$ cat config.mk
export PLATFORM = ihp-sg13g2
export DESIGN_NAME = sig_halt_port
export DESIGN_NICKNAME = d
export VERILOG_FILES = /design/src/rtl/sig_halt_port.sv
export SDC_FILE = /design/constraint.sdc
export NUM_CORES = 1
export LEC_CHECK = 0
export BUFFER_PORTS_ARGS = -buffer_cell sg13g2_buf_2
export CAP_MARGIN = 40
export CORE_UTILIZATION = 54
export CTS_CLUSTER_DIAMETER = 100
export CTS_CLUSTER_SIZE = 4
export DETAILED_ROUTE_END_ITERATION = 10
export PLACE_DENSITY = 0.78
export SYNTH_ARGS = -nofsm -noshare
export SYNTH_HDL_FRONTEND = slang
export SYNTH_SLANG_ARGS = --single-unit
$ cat constraint.sdc
create_clock -name clk -period 1.37 [get_ports clk]
set_clock_uncertainty 0.1 [all_clocks]
set_input_delay 0.0685 -clock clk [delete_from_list [all_inputs] [get_ports clk]]
set_output_delay 0.0685 -clock clk [all_outputs]
set_load 0.05 [all_outputs]
$ cat src/rtl/sig_halt_port.sv
// Signature capture FIFO and halt generator on the data-memory store path.
// Optional watchdog enabled by defining SIG_TIMEOUT_EN.
`timescale 1ns/1ps
module sig_halt_port #(
    parameter logic [31:0] SIG_ADDR       = 32'h0000_0F00,
    parameter logic [31:0] HALT_ADDR      = 32'h0000_0F04,
    parameter logic [31:0] HALT_VALUE     = 32'hCAFE_BEEF,
    parameter int          DEPTH          = 8,
    parameter int          TIMEOUT_CYCLES = 500
) (
    input  logic        clk,
    input  logic        rst,
    input  logic        st_en,
    input  logic [31:0] st_addr,
    input  logic [31:0] st_data,
    output logic        sig_valid,
    output logic [31:0] sig_data,
    input  logic        sig_ready,
    output logic [15:0] sig_count,
    output logic        overflow,
    output logic        halt,
    output logic        timeout
);
    localparam int AW = $clog2(DEPTH);
    localparam logic [AW-1:0] PTR_ONE  = 1;
    localparam logic [AW:0]   OCC_ONE  = 1;
    localparam logic [AW:0]   OCC_FULL = DEPTH[AW:0];
    localparam logic [31:0]   TO_LIMIT = TIMEOUT_CYCLES[31:0];

    typedef enum logic [1:0] {
        ST_RUN    = 2'd0,
        ST_DRAIN  = 2'd1,
        ST_HALTED = 2'd2
    } state_t;

    state_t        state_q, state_d;
    logic [AW-1:0] wr_ptr_q, wr_ptr_d, rd_ptr_q, rd_ptr_d;
    logic [AW:0]   occ_q, occ_d, occ_left_s;
    logic          sig_valid_q, sig_valid_d;
    logic [31:0]   sig_data_q, sig_data_d;
    logic [15:0]   sig_count_q, sig_count_d;
    logic          overflow_q, overflow_d;
    logic          halt_q, halt_d;
    logic [31:0]   mem_q [DEPTH];
    logic          pop_s, push_req_s, push_s, full_s, halt_req_s, to_hit_s;

`ifdef SIG_TIMEOUT_EN
    logic [31:0] to_cnt_q, to_cnt_d;
    logic        timeout_q, timeout_d;

    // Watchdog: counts cycles until the block halts.
    always_comb begin
        to_cnt_d  = to_cnt_q;
        timeout_d = timeout_q;
        to_hit_s  = 1'b0;
        if (state_q != ST_HALTED) begin
            to_cnt_d = to_cnt_q + 32'd1;
            if (to_cnt_d == TO_LIMIT) begin
                to_hit_s  = 1'b1;
                timeout_d = 1'b1;
            end else begin
                to_hit_s  = 1'b0;
            end
        end else begin
            to_cnt_d = to_cnt_q;
        end
    end

    // Watchdog registers.
    always_ff @(posedge clk) begin
        if (rst) begin
            to_cnt_q  <= 32'd0;
            timeout_q <= 1'b0;
        end else begin
            to_cnt_q  <= to_cnt_d;
            timeout_q <= timeout_d;
        end
    end

    assign timeout = timeout_q;
`else
    logic unused_to_limit_s;
    assign unused_to_limit_s = ^TO_LIMIT;
    assign to_hit_s = 1'b0;
    assign timeout  = 1'b0;
`endif

    // FIFO bookkeeping, head register and halt state machine next-state.
    always_comb begin
        pop_s      = sig_valid_q & sig_ready;
        push_req_s = st_en & (st_addr == SIG_ADDR) & (state_q == ST_RUN);
        halt_req_s = st_en & (st_addr == HALT_ADDR) & (st_data == HALT_VALUE);
        full_s     = (occ_q == OCC_FULL);
        push_s     = push_req_s & (~full_s | pop_s);

        wr_ptr_d    = push_s ? wr_ptr_q + PTR_ONE : wr_ptr_q;
        rd_ptr_d    = pop_s ? rd_ptr_q + PTR_ONE : rd_ptr_q;
        occ_left_s  = pop_s ? occ_q - OCC_ONE : occ_q;
        occ_d       = push_s ? occ_left_s + OCC_ONE : occ_left_s;
        overflow_d  = overflow_q | (push_req_s & ~push_s);

        if (push_s && (sig_count_q != 16'hFFFF)) begin
            sig_count_d = sig_count_q + 16'd1;
        end else begin
            sig_count_d = sig_count_q;
        end

        // A word pushed into an empty FIFO only becomes visible a cycle later.
        sig_valid_d = (occ_q != {(AW+1){1'b0}}) & (occ_d != {(AW+1){1'b0}});
        if (occ_left_s != {(AW+1){1'b0}}) begin
            sig_data_d = mem_q[rd_ptr_d];
        end else if (push_s) begin
            sig_data_d = st_data;
        end else begin
            sig_data_d = sig_data_q;
        end

        case (state_q)
            ST_RUN: begin
                if (halt_req_s || to_hit_s) begin
                    state_d = ST_DRAIN;
                end else begin
                    state_d = ST_RUN;
                end
            end
            ST_DRAIN: begin
                if (occ_d == {(AW+1){1'b0}}) begin
                    state_d = ST_HALTED;
                end else begin
                    state_d = ST_DRAIN;
                end
            end
            ST_HALTED: state_d = ST_HALTED;
            default:   state_d = ST_RUN;
        endcase
        halt_d = (state_d == ST_HALTED);
    end

    // Control and output registers.
    always_ff @(posedge clk) begin
        if (rst) begin
            state_q     <= ST_RUN;
            wr_ptr_q    <= {AW{1'b0}};
            rd_ptr_q    <= {AW{1'b0}};
            occ_q       <= {(AW+1){1'b0}};
            sig_valid_q <= 1'b0;
            sig_data_q  <= 32'd0;
            sig_count_q <= 16'd0;
            overflow_q  <= 1'b0;
            halt_q      <= 1'b0;
        end else begin
            state_q     <= state_d;
            wr_ptr_q    <= wr_ptr_d;
            rd_ptr_q    <= rd_ptr_d;
            occ_q       <= occ_d;
            sig_valid_q <= sig_valid_d;
            sig_data_q  <= sig_data_d;
            sig_count_q <= sig_count_d;
            overflow_q  <= overflow_d;
            halt_q      <= halt_d;
        end
    end

    // FIFO storage; contents are abandoned on reset via the pointers.
    always_ff @(posedge clk) begin
        if (push_s) begin
            mem_q[wr_ptr_q] <= st_data;
        end
    end

    assign sig_valid = sig_valid_q;
    assign sig_data  = sig_data_q;
    assign sig_count = sig_count_q;
    assign overflow  = overflow_q;
    assign halt      = halt_q;
endmodule
==> impl_metrics.json, run 1 <==
{
  "numCtsBuffers": 97,
  "timing.slew.headroom_pct": 87.5,
  "dp_hpwl_um": 41900,
  "vias_per_cell": 6.45,
  "hold_violations": 0,
  "num_rows": 60,
  "pin_count": 120,
  "leakage_nw": 1090,
  "gp_congestion": 0.475,
  "hold_class": "in -> reg",
  "yosys.area_share.simple_pct": 9.52,
  "setup_ws_ps": -309,
  "ant_nets": 0,
  "routedWlPerCell_um": 36.9,
  "finalCritPeriodShare_pct": 123,
  "fmax_mhz": 596,
  "n_fill_cell": 1553,
  "core_um2": 51800,
  "die-width_um": 264,
  "yosysSeqAreaShare_pct": 55.0,
  "wl_um": 75300,
  "avgSynthCellArea_um2": 22.2,
  "setup_tns_ps": -64080,
  "cp_max_fo": 6,
  "synthCells": 1275,
  "peakVddDrop_mv": 16.9,
  "synth_area_leader_cell": "dfrbpq_1",
  "ys.flop_type": "dfrbpq_1",
  "maxCapViolCount": 0,
  "cts_max_level": 4,
  "drv_fanout": 1,
  "status": "complete, but fails checks",
  "die_h_um": 264,
  "grt_max_degree": 17,
  "cp.required_ps": 1540,
  "whs_ps": 80.8,
  "path_class": "reg -> reg",
  "synth_compound_area_share_pct": 4.48,
  "final_max_slew_viol_count": 0,
  "setup_violations": 315,
  "drt_drc_violations_left": 0,
  "synth_area_leaders": "dfrbpq_1 (55%), mux2_1 (24%), nor2_1 (2.8%)",
  "synth_top_area_share_pct": 55.0,
  "crit_path_end_kind": "flop",
  "p_comb_share_pct": 6.0,
  "antenna_found_initial": 0,
  "synth_comb_area_leader": "multiplexers",
  "num_vias": 13137,
  "slowest_stage": "and4_2",
  "min_from": "st_addr[1]",
  "tritoncts": "done",
  "cp-start-kind": "flop",
  "pwr_density_cell_nw_per_um2": 683,
  "drt-initial-drc-count": 961,
  "timing.critical_path.buf_inv": 4,
  "numPortBuffers": 118,
  "power_switching_share_pct": 17.4,
  "yosysMostFrequentCell": "mux2_1",
  "grt_pass1_vias": 12992,
  "clkTransAtPathRegs_ps": 20,
  "drive_above_1_share_pct": 25.4,
  "rsz0062_at_grt": "yes",
  "intPower_w": 0.0237,
  "dieArea_um2": 69700,
  "violations": "fanout limit, setup timing",
  "grt_overflow": 0,
  "crit_family": "simple AND/OR/NAND/NOR gates",
  "synth_commonest_cells": "mux2_1 (376), dfrbpq_1 (318), nor2_1 (108)",
  "fin_crit_ps": 1680,
  "ys_warn_count": 1,
  "multi_input_area_um2": 12000,
  "synthMuxAreaShare_pct": 25.4,
  "cp_cell_sequence": "nor4_2, and2_2, and4_2, buf_2, nand4_1, buf_4, buf_16, buf_16, mux2_1",
  "p_sw_w": 0.00497,
  "total_power_w": 0.0287,
  "crit_path_start": "state_q[0]",
  "worst-r2r-setup-slack_ps": -310,
  "nNetsFinal": 2097,
  "synth_xor_area_share_pct": 0.769,
  "ys_types": 36,
  "cp_common_cell": "buf_16",
  "diodes": 0,
  "drt_pass1_iterations": 4,
  "slowest_delay_ps": 220,
  "synth_seq_cells": 318,
  "clk_latency_ps": 400,
  "clock_power_share_pct": 49.7,
  "initial_core_util_pct": 54.6,
  "cts.sinks": 318,
  "r2r-start": "state_q[0]",
  "taps": 0,
  "clock_path_buffers": 3,
  "grt_pass1_wl_um": 103000,
  "syn_area_um2": 28300,
  "syn_to_final_growth_pct": 48.2,
  "seq_power_share_pct": 44.4,
  "tightest_slew_ps": 314,
  "seq_area_um2": 15600,
  "worstPathArrival_ps": 1850,
  "grt_use_total_pct": 12.9,
  "cts-root-buf": "buf_8"
}
[cell usage in the layout (no fill, tap or decap), drive strengths merged, types with 9 or more instances in the layout]
master,synthesis,routed
buf,128,539
mux2,376,376
tiehi,1,318
dfrbpq,318,318
nor2,110,110
nor4,46,46
nand2,43,43
o21ai,37,37
dlygate4sd3,0,34
a21o,33,33
nand4,21,21
a221oi,19,19
a21oi,19,19
nor2b,18,18
inv,15,16
xnor2,14,14
nand3,11,11
mux4,10,10
nor3,10,10
and4,9,9
[worst register-to-register path: stages, from the launching register on]
cell and delay [ps]:
dfrbpq_2 180, nor4_2 120, and2_2 130, and4_2 220, buf_2 120, nand4_1 180
buf_4 170, buf_16 100, buf_16 80, mux2_1 150
[path summary, 6_finish.rpt]
| path | to | cells after the start |
|---|---|---|
| setup / recovery | mem_q[0][16] | 9 |
| hold / removal | state_q[0] | 7 |
| hold reg to reg | overflow | 2 |
| setup reg to reg | mem_q[0][16] | 9 |
[cell type report]
cell class	instances	area share (%)
Tie cell	319	5.52
Sequential cell	318	37.2
Clock inverter	1	0.0173
Clock buffer	107	10.6
Inverter	15	0.195
Timing Repair Buffer	466	17.8
Multi-Input combinational cell	812	28.7
[cells by family (layout without fill, tap and decap cells)]
group,count (synthesis),count (layout)
flip-flops,318,318
XOR/XNOR,15,15
AO/OA/AOI/OAI,114,114
buffers and inverters,143,589
AND/OR/NAND/NOR,297,297
multiplexers,386,386
other,2,319
[per-layer routing]
metal | GRT usage, % | wire length (µm)
Metal3 | 18.1 | 29500
Metal5 | 0 | 28
Metal2 | 34.1 | 40300
Metal4 | 0.997 | 5450
[sequential cells by signal (all words and copies together) (netlist names)]
register / flops
sig_count: 16
overflow: 1
mem_q: 256
state_q: 2
sig_valid: 1
occ_q: 4
rd_ptr_q: 3
sig_data: 32
wr_ptr_q: 3
[through the flow]
stage	setup WS (ps)	std cells	instance area (µm²)	utilization [%]
2_1_floorplan	-78.9	1592	31300	-
3_5_place_dp	-321	1836	33500	64.6
3_3_place_gp	-333	1836	33500	64.6
6_report	-309	2038	42000	81.0
5_1_grt	-361	2038	42000	81.0
4_1_cts	-215	2023	41200	79.5
[power groups by stage]
stage	clock network [W]	logic [W]	registers, W
after floorplan	0	0.000659	0.0129
after global placement	0	0.00121	0.0128
after detailed placement	0	0.00123	0.0128
after CTS	0.0140	0.00151	0.0127
after global routing	0.0146	0.00181	0.0127
final	0.0142	0.00171	0.0127
[timing repair]
action	in CTS	in global routing
endpoints found under the hold margin	204	0
resized for setup	202	88
setup buffers	51	20
hold buffers	34	0
pin swaps	69	37
endpoints found under the setup margin	309	315
Power figures use the tool's default switching activity.
==> run 2, diff against run 1 <==
--- a/config.mk
+++ b/config.mk
@@ -7,11 +7,11 @@
 export LEC_CHECK = 0
 export BUFFER_PORTS_ARGS = -buffer_cell sg13g2_buf_2
 export CAP_MARGIN = 40
-export CORE_UTILIZATION = 54
+export CORE_UTILIZATION = 60
 export CTS_CLUSTER_DIAMETER = 100
 export CTS_CLUSTER_SIZE = 4
 export DETAILED_ROUTE_END_ITERATION = 10
-export PLACE_DENSITY = 0.78
+export PLACE_DENSITY = 0.82
 export SYNTH_ARGS = -nofsm -noshare
 export SYNTH_HDL_FRONTEND = slang
 export SYNTH_SLANG_ARGS = --single-unit
==> constraint.sdc (replaced) <==
create_clock -name clk -period 2 [get_ports clk]
set_clock_uncertainty 0.1 [all_clocks]
set_input_delay 0.1 -clock clk [delete_from_list [all_inputs] [get_ports clk]]
set_output_delay 0.1 -clock clk [all_outputs]
set_load 0.05 [all_outputs]
==> run 2 against run 1 <==
Compared with the run above: clock power down 33%; fmax down 12%; critical path depth down 1; power down 34%; core utilization down 2.3 points; first-iteration DRC count down 23%; non-clock buffer count down 147; the run ends with fanout limit unresolved; wire length down 23%; cell count down 7.7%; die area down 8.7%.
==> impl_metrics.json, run 2 (synthesis gave the netlist of run 1 again) <==
{
  "slowest_stage": "and4_1",
  "finish.utilization_pct": 78.7,
  "whs_ps": 40.3,
  "setup_ws_ps": 100,
  "worstPathArrival_ps": 2070,
  "worst-r2r-setup-slack_ps": 100,
  "cts_max_level": 4,
  "cp_common_cell": "buf_1",
  "num_rows": 57,
  "r2r-start": "state_q[1]",
  "wl_metal4_um": 2910,
  "syn_to_final_growth_pct": 29.9,
  "drt-initial-drc-count": 741,
  "post-place-ws_ps": 88.6,
  "fin_crit_ps": 1900,
  "final_max_slew_viol_count": 0,
  "path_class": "reg -> reg",
  "tightest_slew_ps": 420,
  "leakage_nw": 953,
  "cp_max_fo": 8,
  "drv_fanout": 1,
  "fmax_mhz": 526,
  "antenna_found_initial": 0,
  "rsz0062_at_grt": "no",
  "grt_pass1_wl_um": 89200,
  "cts_setup_buffers": 0,
  "tritoncts": "done",
  "grt_max_degree": 17,
  "clkTransAtPathRegs_ps": 20,
  "taps": 0,
  "num_vias": 11397,
  "largest_register_ffs": 256,
  "wl_um": 58000,
  "crit_path_end_kind": "flop",
  "pin_count": 120,
  "gp_congestion": 0.533,
  "dp_hpwl_um": 40100,
  "drt_pass1_iterations": 5,
  "initial_core_util_pct": 60.6,
  "ant_nets": 0,
  "numPortBuffers": 118,
  "cts-root-buf": "buf_8",
  "cp_cell_sequence": "nor4_1, and2_1, and4_1, buf_1, nand4_1, buf_4, buf_1, mux2_1",
  "r2r-end": "mem_q[4][7]",
  "drive_above_1_share_pct": 14.1,
  "final_common_cell": "mux2_1",
  "diodes": 0,
  "violations": "fanout limit",
  "dieArea_um2": 63600,
  "slowest_delay_ps": 250,
  "numCtsBuffers": 97,
  "pwr_density_cell_nw_per_um2": 518,
  "cts.sinks": 318,
  "holdPathStages": 6,
  "hold_class": "in -> reg",
  "die_h_um": 252,
  "min_from": "st_addr[31]",
  "grt_use_total_pct": 11.9,
  "n_fill_cell": 1656,
  "core_um2": 46700,
  "final_cell_mix": "mux2_1 (376), dfrbpq_1 (318), tiehi (318)",
  "clk_latency_ps": 390,
  "vias_per_cell": 6.06,
  "status": "complete, but fails checks",
  "setup_violations": 0,
  "rr_worst_depth": 8,
  "cp.required_ps": 2170,
  "regMostFlops": "mem_q",
  "timing.slew.headroom_pct": 83.2,
  "hold_end": "overflow",
  "clock_path_buffers": 3,
  "cp-start-kind": "flop",
  "finalCritPeriodShare_pct": 95.0,
  "maxCapViolCount": 0,
  "wl_metal3_um": 24200,
  "peakVddDrop_mv": 7.51,
  "hold_violations": 0,
  "multi_input_area_um2": 11400,
  "metal2_length_um": 30900,
  "setup_tns_ps": 0,
  "grt_pass1_vias": 12001,
  "routedWlPerCell_um": 30.9,
  "drt_drc_violations_left": 0,
  "grt_overflow": 0,
  "die-width_um": 252,
  "nNetsFinal": 1950,
  "seq_area_um2": 15600
}
==> run 2: cell types whose count changed in the layout (fill, tap and decap cells not counted), moves of 26 or more <==
cell and change:
buf_1 -26, nor4_1 +36, nor4_2 -36, nor2_2 -27, buf_16 -59, buf_8 -68
nor2_1 +27
==> run 2: power by group <==
group | internal (W) | switching, W
registers | 0.00869 | 0.0000204
clock network | 0.00698 | 0.00254
logic | 0.000295 | 0.000532
total | 0.0160 | 0.00309
==> run 2: layout make-up <==
type                    instances  area share [%]
clock buffers                  97            11.9
multi-input cells             812            31.0
clock inverters                 1          0.0197
inverters                      15           0.222
repair buffers                319            8.24
flip-flops and latches        318            42.4
tie cells                     319            6.29
==> run 2: worst max-delay path by stage <==
stage | startpoint | end | slack (ps) | depth (start not counted)
detailed placement | sig_valid | sig_data[30] | 90 | 8
CTS | sig_valid | sig_data[30] | 60 | 8
global placement | st_addr[19] | sig_data[13] | 110 | 9
global route | sig_valid | sig_data[14] | 40 | 8
finish | state_q[1] | mem_q[4][7] | 100 | 8
floorplan | sig_valid | sig_data[0] | 360 | 10
==> run 2: repair_timing <==
item,4_1_cts,5_1_grt
hold buffers,36,0
endpoints found under the setup margin,0,39
hold endpoints to repair,167,0
gates resized for setup,0,1
==> run 2: metrics by stage <==
stage / total power, W / instance area (µm²) / std cells
6_report: 0.0191 / 36800 / 1881
5_1_grt: 0.0194 / 36800 / 1881
4_1_cts: 0.0190 / 36800 / 1881
3_5_place_dp: 0.00951 / 31800 / 1747
3_3_place_gp: 0.00950 / 31800 / 1747
2_1_floorplan: 0.00925 / 30600 / 1592
==> run 2: metal layers <==
metal   track usage [%]  vias to the layer above  part of all wire (%)
Metal3             17.8                      421                    42
Metal4            0.738                        2                   5.0
Metal2             30.7                     5253                    53
Metal5                0                        -                 0.072
Metal1                -                     5721                     -
==> run 2: worst max-delay path: cells and delay by family (launching register included) <==
kind	cells	cell delay, ps
simple gates	4	760
buf+inv	3	540
mux	1	190
flops	1	180
